$ cat config.mk
export PLATFORM = asap7
export DESIGN_NAME = yuv422_word_packer
export DESIGN_NICKNAME = d
export VERILOG_FILES = /design/src/rtl/yuv422_word_packer.sv
export SDC_FILE = /design/constraint.sdc
export NUM_CORES = 1
export LEC_CHECK = 0
export BUFFER_PORTS_ARGS = -buffer_cell BUFx2_ASAP7_75t_R
export CORE_ASPECT_RATIO = 1.2
export CORE_MARGIN = 1.5
export CORE_UTILIZATION = 50
export CORNER = BC
export DETAILED_ROUTE_END_ITERATION = 10
export MAX_ROUTING_LAYER = M5
export PLACE_DENSITY = 0.7
export RECOVER_POWER = 50
export SYNTH_ARGS = -nofsm -noshare
export SYNTH_HDL_FRONTEND = slang
export SYNTH_SLANG_ARGS = --single-unit
$ cat constraint.sdc
# times in ps, capacitances in fF
create_clock -name clk -period 250 [get_ports clk]
set_input_delay 50 -clock clk [delete_from_list [all_inputs] [get_ports clk]]
set_output_delay 50 -clock clk [all_outputs]
set_load 0.5 [all_outputs]
$ cat src/rtl/yuv422_word_packer.sv
// Packs the CTE 4:2:2 byte stream (U,Y0,V,Y1) into 32-bit words and queues them
// in a small FWFT FIFO drained by a valid/ready handshake.
module yuv422_word_packer #(
  parameter int FIFO_DEPTH = 4,
  parameter int AF_LEVEL   = 3
) (
  input  logic        clk,
  input  logic        reset,
  input  logic        yuv_valid,
  input  logic [7:0]  yuv_in,
  input  logic        sof,
  input  logic        uv_offset,
  output logic        word_valid,
  output logic [31:0] word_out,
  input  logic        word_ready,
  output logic        almost_full,
  output logic        overflow,
  output logic [15:0] pair_cnt,
  output logic [1:0]  phase
);

  localparam int PTR_W = $clog2(FIFO_DEPTH);
  localparam int CNT_W = PTR_W + 1;

  function automatic logic [7:0] chroma_fix(input logic [7:0] b, input logic en);
    return en ? (b ^ 8'h80) : b;
  endfunction

  logic [1:0]       phase_q, phase_d;
  logic [23:0]      asm_q, asm_d;
  logic [31:0]      mem_q [FIFO_DEPTH];
  logic [PTR_W-1:0] wr_ptr_q, wr_ptr_d, rd_ptr_q, rd_ptr_d;
  logic [CNT_W-1:0] count_q, count_d;
  logic             wv_q, af_q, ovf_q, ovf_d;
  logic [15:0]      pair_cnt_q, pair_cnt_d;
  logic             push_req_s, push_ok_s, pop_s;
  logic [31:0]      push_word_s;

  // Byte assembly: sof realigns to slot 0 and discards any partial word.
  always_comb begin
    phase_d     = phase_q;
    asm_d       = asm_q;
    push_req_s  = 1'b0;
    push_word_s = {asm_q, yuv_in};
    if (yuv_valid) begin
      if (sof) begin
        phase_d = 2'd1;
        asm_d   = {chroma_fix(yuv_in, uv_offset), 16'h0000};
      end else begin
        phase_d = phase_q + 2'd1;
        case (phase_q)
          2'd0:    asm_d[23:16] = chroma_fix(yuv_in, uv_offset);
          2'd1:    asm_d[15:8]  = yuv_in;
          2'd2:    asm_d[7:0]   = chroma_fix(yuv_in, uv_offset);
          2'd3:    push_req_s   = 1'b1;
          default: asm_d        = asm_q;
        endcase
      end
    end else begin
      phase_d = phase_q;
    end
  end

  // A full FIFO still accepts a word when the head leaves on the same edge.
  always_comb begin
    pop_s      = (count_q != {CNT_W{1'b0}}) & word_ready;
    push_ok_s  = push_req_s & ((count_q < CNT_W'(FIFO_DEPTH)) | pop_s);
    wr_ptr_d   = wr_ptr_q;
    rd_ptr_d   = rd_ptr_q;
    pair_cnt_d = pair_cnt_q;
    ovf_d      = ovf_q | (push_req_s & ~push_ok_s);
    if (push_ok_s) begin
      wr_ptr_d   = wr_ptr_q + PTR_W'(1);
      pair_cnt_d = pair_cnt_q + 16'd1;
    end else begin
      wr_ptr_d   = wr_ptr_q;
    end
    if (pop_s) begin
      rd_ptr_d = rd_ptr_q + PTR_W'(1);
    end else begin
      rd_ptr_d = rd_ptr_q;
    end
    case ({push_ok_s, pop_s})
      2'b10:   count_d = count_q + CNT_W'(1);
      2'b01:   count_d = count_q - CNT_W'(1);
      default: count_d = count_q;
    endcase
  end

  always_ff @(posedge clk) begin
    if (!reset) begin
      phase_q    <= 2'd0;
      asm_q      <= 24'h000000;
      wr_ptr_q   <= {PTR_W{1'b0}};
      rd_ptr_q   <= {PTR_W{1'b0}};
      count_q    <= {CNT_W{1'b0}};
      wv_q       <= 1'b0;
      af_q       <= 1'b0;
      ovf_q      <= 1'b0;
      pair_cnt_q <= 16'h0000;
    end else begin
      phase_q    <= phase_d;
      asm_q      <= asm_d;
      wr_ptr_q   <= wr_ptr_d;
      rd_ptr_q   <= rd_ptr_d;
      count_q    <= count_d;
      wv_q       <= (count_d != {CNT_W{1'b0}});
      af_q       <= (count_d >= CNT_W'(AF_LEVEL));
      ovf_q      <= ovf_d;
      pair_cnt_q <= pair_cnt_d;
    end
  end

  // Storage needs no reset; only entries behind the valid pointers are ever read.
  always_ff @(posedge clk) begin
    if (reset && push_ok_s) begin
      mem_q[wr_ptr_q] <= push_word_s;
    end
  end

  assign word_valid  = wv_q;
  assign word_out    = wv_q ? mem_q[rd_ptr_q] : 32'h00000000;
  assign almost_full = af_q;
  assign overflow    = ovf_q;
  assign pair_cnt    = pair_cnt_q;
  assign phase       = phase_q;

endmodule

==> metrics.txt, run 1 <==
Synthesized Nets 1015; share of the synthesized area in the top cell type 40.9%; GP Congestion 0.583; Post-synth ARST share 0%; status finished with violations; PortBufs 66; Gate Count Post-Synth 1001; M3 WL 1370 um; Pleak 106 nW; vias in the first global route 7945; Clock Path Buffers 2; leading cell type in the layout, fill and taps excluded DFFHQNx1; Die ar. approximately 370 um2; post-DR vias/cell 7.53; worst clock skew 4.83 ps; Yosys reg bits 182; placed cell count roughly 1.1k; Final Non-Filler Cells 1172; row count 64; CTS tree done; CP Cell Sequence BUFx16f > NAND2x1 > OA211x2 > OA21x2 > BUFx2; hpwl dp 1690 um; Clock Sinks 182; RSZ-0062 raised after global routing true; Setup crit end kind primary output; Synth Flop Type DFFHQNx1; synthesized cell area 130 um2; Synth area leader DFFHQNx1; most frequent cells in the layout DFFHQNx1, OA21x2, AOI21x1; DR WL M4 204 um; initial cell density of the core between 50% and 60%; clk root buf BUFx4; Yosys Warn Count 1; CP Buf/Inv Count 2; final WL approximately 2700 um; DRC viols 0; Max Fanout on Critical Path 64; Slew Viols, Final 0; CP max-delay cell DFFHQNx3; H-Tree Depth 4; Int Power 1.84 mW; placed instance area 134 um2; Final ANT Viol Nets 0; min-delay src yuv_in[7]; largest cells by area after synthesis DFFHQNx1, OA21x2, AOI21x1; Netlist cell types 32; Tightest Hold Check Type in -> reg; minimum clock period 283 ps; M2 WL between 1000 and 1500 um; crit path launch type register; max cap viols 0; via count slightly below 9k; Max Fclk 3.54 GHz; cell family with most CP delay flip-flops; Area Overhead vs Synth 9.43%; fraction of layout cells with a size suffix above 1 between 30% and 40%; fillers 1328; All-Layer GR Usage roughly 11%; sequential-to-total area share from yosys stat 40.9%; grt ovf 0; Peak VDD IR between 6 and 7 mV; core area around 250 um2; type of the worst setup path reg -> out; First-pass DRT Iterations 4; Setup WS post-layout -32.7 ps; Num CTS Buffers 17; logic gate share of total power 11.2%; Clk pin slew, worst setup/hold paths 15 ps; largest net degree at the start of global routing 65; syn_area_per_cell around 0.13 um2; I/O pin cnt 67; DRC marker count from the first detailed-route iteration roughly 220; Die Wd 17.7 um; register share of total power between 40% and 50%; first-pass GRT wire length 4130 um; switching pwr between 0.6 and 0.7 mW; chip height 20.6 um; design area 142 um2; Max-slew headroom 62.0%; pwr dens 17400 nW/um2; Critical Path Max Stage Delay 54 ps; period utilization 113%; Worst Max-Slew Pin Slew between 100 and 150 ps; Clock Power Share 40.9%; required time of the critical path 200 ps; Clock Latency Late Sink between 60 and 70 ps; Sw Share 25.3%; drt wl/cell 2.27 um; Hold Vio Cnt, Final 0; Final #Nets 1045; antenna cells 0; Worst R2R Start phase[1]; WP data arrival 233 ps; violated checks negative setup slack; Final setup viols 46
[state kept, by name, indices dropped and copies added, names as in the netlist, 2 cells and up, named ones only]
register / flops
mem_q: 128
wr_ptr_q: 2
asm_q: 24
rd_ptr_q: 2
pair_cnt: 16
count_q: 3
phase: 2
[kinds of logic after synthesis]
kind of cell	share of synthesized area (%)
buffers and inverters	9.96
xor gates and xnor gates	0.495
DFF	40.9
AOI/OAI and AO/OA	31.7
and+or+nand+nor	16.9
[power groups by stage]
stage | registers (mW) | logic [mW] | clock network (mW)
4_1_cts | 1.18 | 0.276 | 1.01
5_1_grt | 1.18 | 0.291 | 1.05
3_3_place_gp | 1.22 | 0.273 | 0
6_report | 1.18 | 0.277 | 1.01
2_1_floorplan | 1.21 | 0.237 | 0
3_5_place_dp | 1.22 | 0.274 | 0
[layer usage]
| metal | part of all wire (%) | vias to the layer above | track usage, % |
|---|---|---|---|
| M3 | 51 | 392 | 18.1 |
| M7 | 0 | - | - |
| M6 | 0 | 0 | - |
| M5 | 1.8 | 0 | 1.91 |
| M2 | 39 | 4893 | 19.7 |
| M4 | 7.7 | 52 | 2.14 |
| M1 | - | 3486 | - |
[final cells by class]
class	instances	area (um2)	area share, %
tap	128	3.73	2.63
sequential	182	53.1	37.4
inverter	112	4.90	3.45
clock buffer	21	4.43	3.12
timing repair buffer	103	10.3	7.24
clock inverter	11	1.85	1.30
multi-input combinational	615	63.6	44.8
[path summary, 6_finish.rpt]
kind | endpoint | slack [ps] | cells past startpoint
hold / removal | asm_q[15] | 9 | 3
hold reg to reg | mem_q[2][7] | 35 | 1
setup reg to reg | mem_q[3][25] | -7 | 5
setup / recovery | word_out[26] | -33 | 5
[worst reg2reg max path, stage delays in order, from the launching register on]
cell      delay (ps)
DFFHQNx1          56
INVx1             34
AND5x1            48
AND3x2            70
BUFx3             38
AOI21x1            8
[per-stage QoR]
step | setup TNS, ps | power (mW) | hold WS, ps | worst slack [ps] | util [%]
2_1_floorplan | 0 | 1.45 | 34.0 | 53.1 | -
3_3_place_gp | 0 | 1.49 | 34.9 | 19.7 | 52.6
3_5_place_dp | 0 | 1.49 | 35.0 | 18.1 | 52.6
4_1_cts | -659 | 2.47 | 6.26 | -22.5 | 55.5
5_1_grt | -1379 | 2.52 | 6.33 | -49.1 | 55.9
6_report | -893 | 2.47 | 9.12 | -32.7 | 55.9
[what timing repair did]
action                     in CTS  in global routing
setup endpoints to repair      32                 32
hold buffers                    0                  0
gates cloned                    2                  3
pin swaps                       2                 30
gates resized for setup         7                 24
setup buffers                   1                  2
[Yosys cell counts, drive strengths merged (9+ instances only)]
master,n
AND2,14
AND3,39
AND5,12
AO21,42
AOI21,113
BUF,92
DFFHQN,182
INV,112
NAND2,98
NOR2,9
OA21,136
OA211,78
OR3,35
OR4,11
(Power assumes the default switching activity.)
==> run 2: changes to the inputs <==
--- a/config.mk
+++ b/config.mk
@@ -6,13 +6,15 @@
 export NUM_CORES = 1
 export LEC_CHECK = 0
 export BUFFER_PORTS_ARGS = -buffer_cell BUFx2_ASAP7_75t_R
+export CELL_PAD_IN_SITES_DETAIL_PLACEMENT = 0
+export CELL_PAD_IN_SITES_GLOBAL_PLACEMENT = 1
 export CORE_ASPECT_RATIO = 1.2
 export CORE_MARGIN = 1.5
-export CORE_UTILIZATION = 50
+export CORE_UTILIZATION = 40
 export CORNER = BC
 export DETAILED_ROUTE_END_ITERATION = 10
 export MAX_ROUTING_LAYER = M5
-export PLACE_DENSITY = 0.7
+export PLACE_DENSITY_LB_ADDON = 0.1
 export RECOVER_POWER = 50
 export SYNTH_ARGS = -nofsm -noshare
 export SYNTH_HDL_FRONTEND = slang
==> metrics.txt, run 2 (synthesis results as in run 1) <==
via count 8885 (+0.70%); required time of the critical path 200 ps (about the same); grt ovf 0 (unchanged); largest net degree at the start of global routing 40 (-38%); Worst Max-Slew Pin Slew 140 ps (+18.0 ps); DRC marker count from the first detailed-route iteration 220 (-0.45%); Final Non-Filler Cells 1195 (+2.0%); crit path launch type register; most frequent cells in the layout DFFHQNx1, OA21x2, AOI21x1; design area 143 um2 (+0.45%); All-Layer GR Usage 10.6% (-0.66 points); Final ANT Viol Nets 0 (unchanged); M3 WL 1530 um (+12%); Peak VDD IR 6.21 mV (-1.8%); CP Cell Sequence BUFx12f > BUFx6f > NAND2x1 > OA211x2 > OA21x2 > BUFx2; minimum clock period 276 ps (-6.78 ps); Die Wd 19.4 um (+9.8%); CP max-delay cell DFFHQNx3; logic gate share of total power 10.8% (-0.4 points); setup TNS -747 ps (+146 ps); DR WL M4 162 um (-21%); CP Buf/Inv Count 3 (+1); Num CTS Buffers 17 (unchanged); violated checks negative setup slack; WP data arrival 226 ps (-7 ps); Largest Register mem_q; Die ar. 442 um2 (+21%); M2 WL 1280 um (+22%); CTS tree done; final WL 3020 um (+13%); fraction of layout cells with a size suffix above 1 36.7% (-0.53 points); worst clock skew 5.15 ps (+0.323 ps); chip height 22.7 um (+10%); leading cell type in the layout, fill and taps excluded DFFHQNx1; Setup WS post-layout -25.9 ps (+6.78 ps); switching pwr 0.594 mW (-5.1%); Clock Power Share 43.9% (+3.0 points); row count 72 (+13%); Pleak 106 nW (+0.65%); core area 319 um2 (+26%); Int Power 2.01 mW (+9.3%); DRC viols 0 (unchanged); register share of total power 45.3% (-2.5 points); placed instance area 134 um2 (+0.22%); max cap viols 0 (unchanged); I/O pin cnt 67 (unchanged); max FFs per register 128 (unchanged); clk root buf BUFx4; Clock Sinks 182 (unchanged); Setup crit end kind primary output; status finished with violations; Sw Share 22.8% (-2.6 points); Tightest Hold Check Type in -> reg; Slew Viols, Final 0 (unchanged); Max Fclk 3.62 GHz (+2.5%); Max Fanout on Critical Path 9 (-86%); Max-slew headroom 56.4% (-5.6 points); First-pass DRT Iterations 4 (unchanged); Clock Latency Late Sink 66 ps (about the same); type of the worst setup path reg -> out; hold_ws 8.28 ps (-0.843 ps); placed cell count 1150 (+1.6%); initial cell density of the core 40.6% (-10 points); Clk pin slew, worst setup/hold paths 15 ps (about the same); vias in the first global route 8100 (+2.0%); hpwl dp 1870 um (+10%); drt wl/cell 2.52 um (+11%); Final setup viols 39 (-15%); PortBufs 66 (unchanged); GP Congestion 0.555 (-4.7%); Final #Nets 1052 (+0.67%); Hold Vio Cnt, Final 0 (unchanged); Critical Path Max Stage Delay 54 ps (about the same); RSZ-0062 raised after global routing true; Clock Path Buffers 2 (unchanged); antenna cells 0 (unchanged); period utilization 110% (-2.7 points); pwr dens 18300 nW/um2 (+5.2%); H-Tree Depth 4 (unchanged); post-DR vias/cell 7.44 (-1.2%); Area Overhead vs Synth 9.93%; cell family with most CP delay flip-flops; total power 2.61 mW (+5.6%); first-pass GRT wire length 4540 um (+9.8%)
-- run 2: cell types whose count changed in the layout (fill, tap and decap cells not counted), sizes merged --
cell     change
INV          -3
CKINVDC      -3
BUF         +13
-- run 2: path summary, 6_finish.rpt --
check | depth (start not counted) | endpoint | from | slack, ps
worst max-delay path | 6 | word_out[11] | register | -26
worst min-delay path | 3 | asm_q[15] | yuv_in[7] | 8
worst max register to register | 5 | mem_q[1][15] | phase[1] | -2
worst min register to register | 1 | mem_q[3][7] | mem_q[3][7] | 35
-- run 2: repair_timing --
| action | 4_1_cts | 5_1_grt |
|---|---|---|
| resized for setup | 48 | 2 |
| hold buffers | 0 | 1 |
| setup endpoints to repair | 32 | 32 |
| setup buffers | 4 | 0 |
| cloned | 8 | 0 |
| hold endpoints to repair | 0 | 1 |
-- run 2: final cells by class --
class | count | area, um2
clock buffer | 27 | 6.12
clock inverter | 5 | 0.437
fill | 1677 | 177
inverter | 112 | 4.91
multi-input combinational | 615 | 63.0
sequential | 182 | 53.1
tap | 144 | 4.20
timing repair buffer | 110 | 10.8
-- run 2: routing by layer --
layer  track usage, %  vias up  part of all wire (%)
M3               17.0      338                    51
M6                  -        0                     0
M7                  -        -                     0
M1                  -     3500                     -
M4               1.88       47                   5.4
M5               1.63        0                   1.8
M2               18.9     5000                    42
-- run 2: tightest hold or removal path: stages --
cell	delay, ps
BUFx2	14
NAND2x1	11
AOI21x1	7
-- run 2: power groups by stage --
stage | registers (mW) | clock network [mW] | logic (mW)
floorplan | 1.21 | 0 | 0.237
global placement | 1.22 | 0 | 0.277
detailed placement | 1.22 | 0 | 0.277
CTS | 1.18 | 1.16 | 0.285
global route | 1.18 | 1.19 | 0.296
finish | 1.18 | 1.15 | 0.281
-- run 2: metrics by stage --
| stage | worst slack [ps] | util (%) |
|---|---|---|
| 4_1_cts | -26.3 | 44.9 |
| 3_5_place_dp | 24.9 | 42.0 |
| 5_1_grt | -34.0 | 44.7 |
| 6_report | -25.9 | 44.7 |
| 3_3_place_gp | 25.6 | 42.0 |
| 2_1_floorplan | 53.1 | - |
==> run 3: changes to the inputs <==
--- a/config.mk
+++ b/config.mk
@@ -5,7 +5,9 @@
 export SDC_FILE = /design/constraint.sdc
 export NUM_CORES = 1
 export LEC_CHECK = 0
-export BUFFER_PORTS_ARGS = -buffer_cell BUFx2_ASAP7_75t_R
+export ABC_AREA = 1
+export BUFFER_PORTS_ARGS = -buffer_cell BUFx3_ASAP7_75t_R
+export CAP_MARGIN = 20
 export CELL_PAD_IN_SITES_DETAIL_PLACEMENT = 0
 export CELL_PAD_IN_SITES_GLOBAL_PLACEMENT = 1
 export CORE_ASPECT_RATIO = 1.2
==> metrics.txt, run 3 <==
status finished with violations; violated checks negative setup slack; Peak VDD IR 6.13 mV (-1.2%); grt peak-use layer M2; Area Overhead vs Synth 11.6%; Num CTS Buffers 17 (unchanged); Clock Sinks 182 (unchanged); grt ovf 0 (unchanged); Sw Share 24.9% (+2.2 points); All-Layer GR Usage 9.91% (-0.70 points); Yosys Warn Count 1 (unchanged); Post-synth ARST share 0% (unchanged); switching pwr 0.655 mW (+10%); Setup WS post-layout -16.7 ps (+9.18 ps); max FFs per register 128 (unchanged); Final setup viols 32 (-18%); GR Layer Usage M2 17.4% (-1.5 points); core area 300 um2 (-6.0%); largest cells by area after synthesis DFFHQNx1, AO21x1, NOR2x1; logic gate share of total power 14.2% (+3.4 points); RSZ-0062 raised after global routing true; CTS tree done; Netlist cell types 29 (-9.4%); DR WL M4 140 um (-14%); worst clock skew 5.48 ps (+0.325 ps); type of the worst setup path reg -> out; via count 7834 (-12%); WP data arrival 217 ps (-9 ps); M3 WL 1310 um (-14%); M2 WL 1140 um (-11%); hold_ws 4.05 ps (-4.24 ps); DRC viols 0 (unchanged); critical path's most frequent cell AO21x1; post-DR vias/cell 6.85 (-7.8%); Largest Register mem_q; final WL 2640 um (-13%); DRC marker count from the first detailed-route iteration 113 (-49%); Max Fclk 3.75 GHz (+3.4%); drt wl/cell 2.31 um (-8.5%); setup TNS -438 ps (+309 ps); Gate Count Post-Synth 924 (-7.7%); Synthesized Nets 938 (-7.6%); Final ANT Viol Nets 0 (unchanged); top cells by count, synth DFFHQNx1, AO21x1, NOR2x1; Pleak 92.6 nW (-13%); Yosys reg bits 182 (unchanged); Final #Nets 1004 (-4.6%); Setup crit end kind primary output; Worst Max-Slew Pin Slew 99.3 ps (-40.2 ps); synthesized cell area 121 um2 (-6.4%); share of the synthesized area in the top cell type 43.7% (+2.8 points); PortBufs 66 (unchanged); Die ar. 417 um2 (-5.5%); I/O pin cnt 67 (unchanged); Hold Vio Cnt, Final 0 (unchanged); Int Power 1.97 mW (-2.1%); First-pass DRT Iterations 3 (-1); first-pass GRT wire length 3980 um (-12%); period utilization 107% (-3.7 points); syn_area_per_cell 0.131 um2 (+1.4%); Critical Path Max Stage Delay 53 ps (about the same); M3 usage 15.7% (-1.3 points); Max Fanout on Critical Path 8 (-1); CP Cell Sequence INVx5 > BUFx12f > AO21x1 > AO21x1 > AOI21x1 > BUFx3; Die Wd 18.9 um (-2.8%); row count 70 (-2.8%); pwr dens 19400 nW/um2 (+6.0%); most frequent cell after synthesis DFFHQNx1; Clock Power Share 41.0% (-2.9 points); register share of total power 44.8% (-0.5 points); chip height 22.1 um (-2.8%); Slew Viols, Final 0 (unchanged); leading cell type in the layout, fill and taps excluded DFFHQNx1; GP Congestion 0.565 (+1.7%); sequential-to-total area share from yosys stat 43.7% (+2.8 points); hpwl dp 1640 um (-12%); fraction of layout cells with a size suffix above 1 29.0% (-7.7 points); minimum clock period 267 ps (-9.18 ps); Synth area leader DFFHQNx1; crit path launch type register; grt M4 use 2.10% (+0.22 points); Tightest Hold Check Type in -> reg; required time of the critical path 200 ps (about the same); Clk pin slew, worst setup/hold paths 14 ps (about the same); H-Tree Depth 4 (unchanged); antenna cells 0 (unchanged); post-layout util 45.1% (+0.46 points); Clock Latency Late Sink 65 ps (about the same); CP max-delay cell DFFHQNx2; most frequent cells in the layout DFFHQNx1, AO21x1, NOR2x1; largest net degree at the start of global routing 42 (+5.0%); initial cell density of the core 40.5% (-0.18 points); vias in the first global route 7264 (-10%); max cap viols 0 (unchanged); Max-slew headroom 69.0% (+13 points); Synth Flop Type DFFHQNx1; clk root buf BUFx4; Clock Path Buffers 2 (unchanged)
==> run 3: cell types whose count changed after synthesis, moves of 40 or more <==
cell / change
INVx1: -40
OA21x2: -79
AOI21x1: -74
OA211x2: -70
AO21x2: +56
AO21x1: +136
NOR2x1: +120
==> run 3: through the flow <==
| step | std cells | area (um2) | setup WS [ps] | power, mW |
|---|---|---|---|---|
| floorplan | 924 | 121 | 42.0 | 1.45 |
| global placement | 1095 | 127 | 19.0 | 1.56 |
| detailed placement | 1095 | 127 | 17.5 | 1.56 |
| CTS | 1139 | 136 | -17.8 | 2.65 |
| global route | 1143 | 135 | -22.7 | 2.69 |
| finish | 1143 | 135 | -16.7 | 2.63 |
==> run 3: path summary, 6_finish.rpt <==
kind / start / endpoint / slack [ps] / depth (start not counted)
hold / removal: yuv_in[0] / mem_q[2][0] / 4 / 2
setup reg to reg: phase[0] / mem_q[3][7] / 4 / 9
setup / recovery: register / word_out[2] / -17 / 6
hold reg to reg: pair_cnt[10] / pair_cnt[10] / 40 / 1
==> run 3: critical path, delay by kind of cell (launching register included) <==
| family | cells | cell delay [ps] |
|---|---|---|
| AOI/OAI and AO/OA | 3 | 45 |
| buffers and inverters | 3 | 49 |
| DFF | 1 | 53 |
==> run 3: logic make-up after synthesis <==
group	share of synthesized area (%)
AND/OR/NAND/NOR	18.7
buffers and inverters	8.44
XOR/XNOR	0.264
AO/OA/AOI/OAI	28.8
flip-flops	43.7
==> run 3: per-layer routing <==
layer / up-vias / part of all wire [%]
M1: 3188 / -
M6: 0 / 0
M7: - / 0
M2: 4364 / 43
M3: 237 / 50
M4: 45 / 5.3
M5: 0 / 1.9
==> run 3: layout make-up <==
| cell class | instances | area, um2 |
|---|---|---|
| Timing Repair Buffer | 107 | 10.7 |
| Inverter | 75 | 3.43 |
| Tap cell | 140 | 4.08 |
| Clock buffer | 23 | 5.26 |
| Multi-Input combinational cell | 607 | 58.0 |
| Clock inverter | 9 | 0.875 |
| Fill cell | 1599 | 165 |
| Sequential cell | 182 | 53.1 |
==> run 3: power groups by stage <==
stage,registers (mW),clock network (mW),logic (mW)
6_report,1.18,1.08,0.373
5_1_grt,1.18,1.12,0.394
4_1_cts,1.18,1.09,0.379
3_5_place_dp,1.21,0,0.347
3_3_place_gp,1.21,0,0.347
2_1_floorplan,1.21,0,0.242
==> run 3: what timing repair did <==
action,CTS,global route
hold buffers,1,3
pin swaps,16,3
endpoints found under the hold margin,4,5
endpoints found under the setup margin,32,32
cloned,9,1
gates resized for setup,37,5
setup buffers,2,0
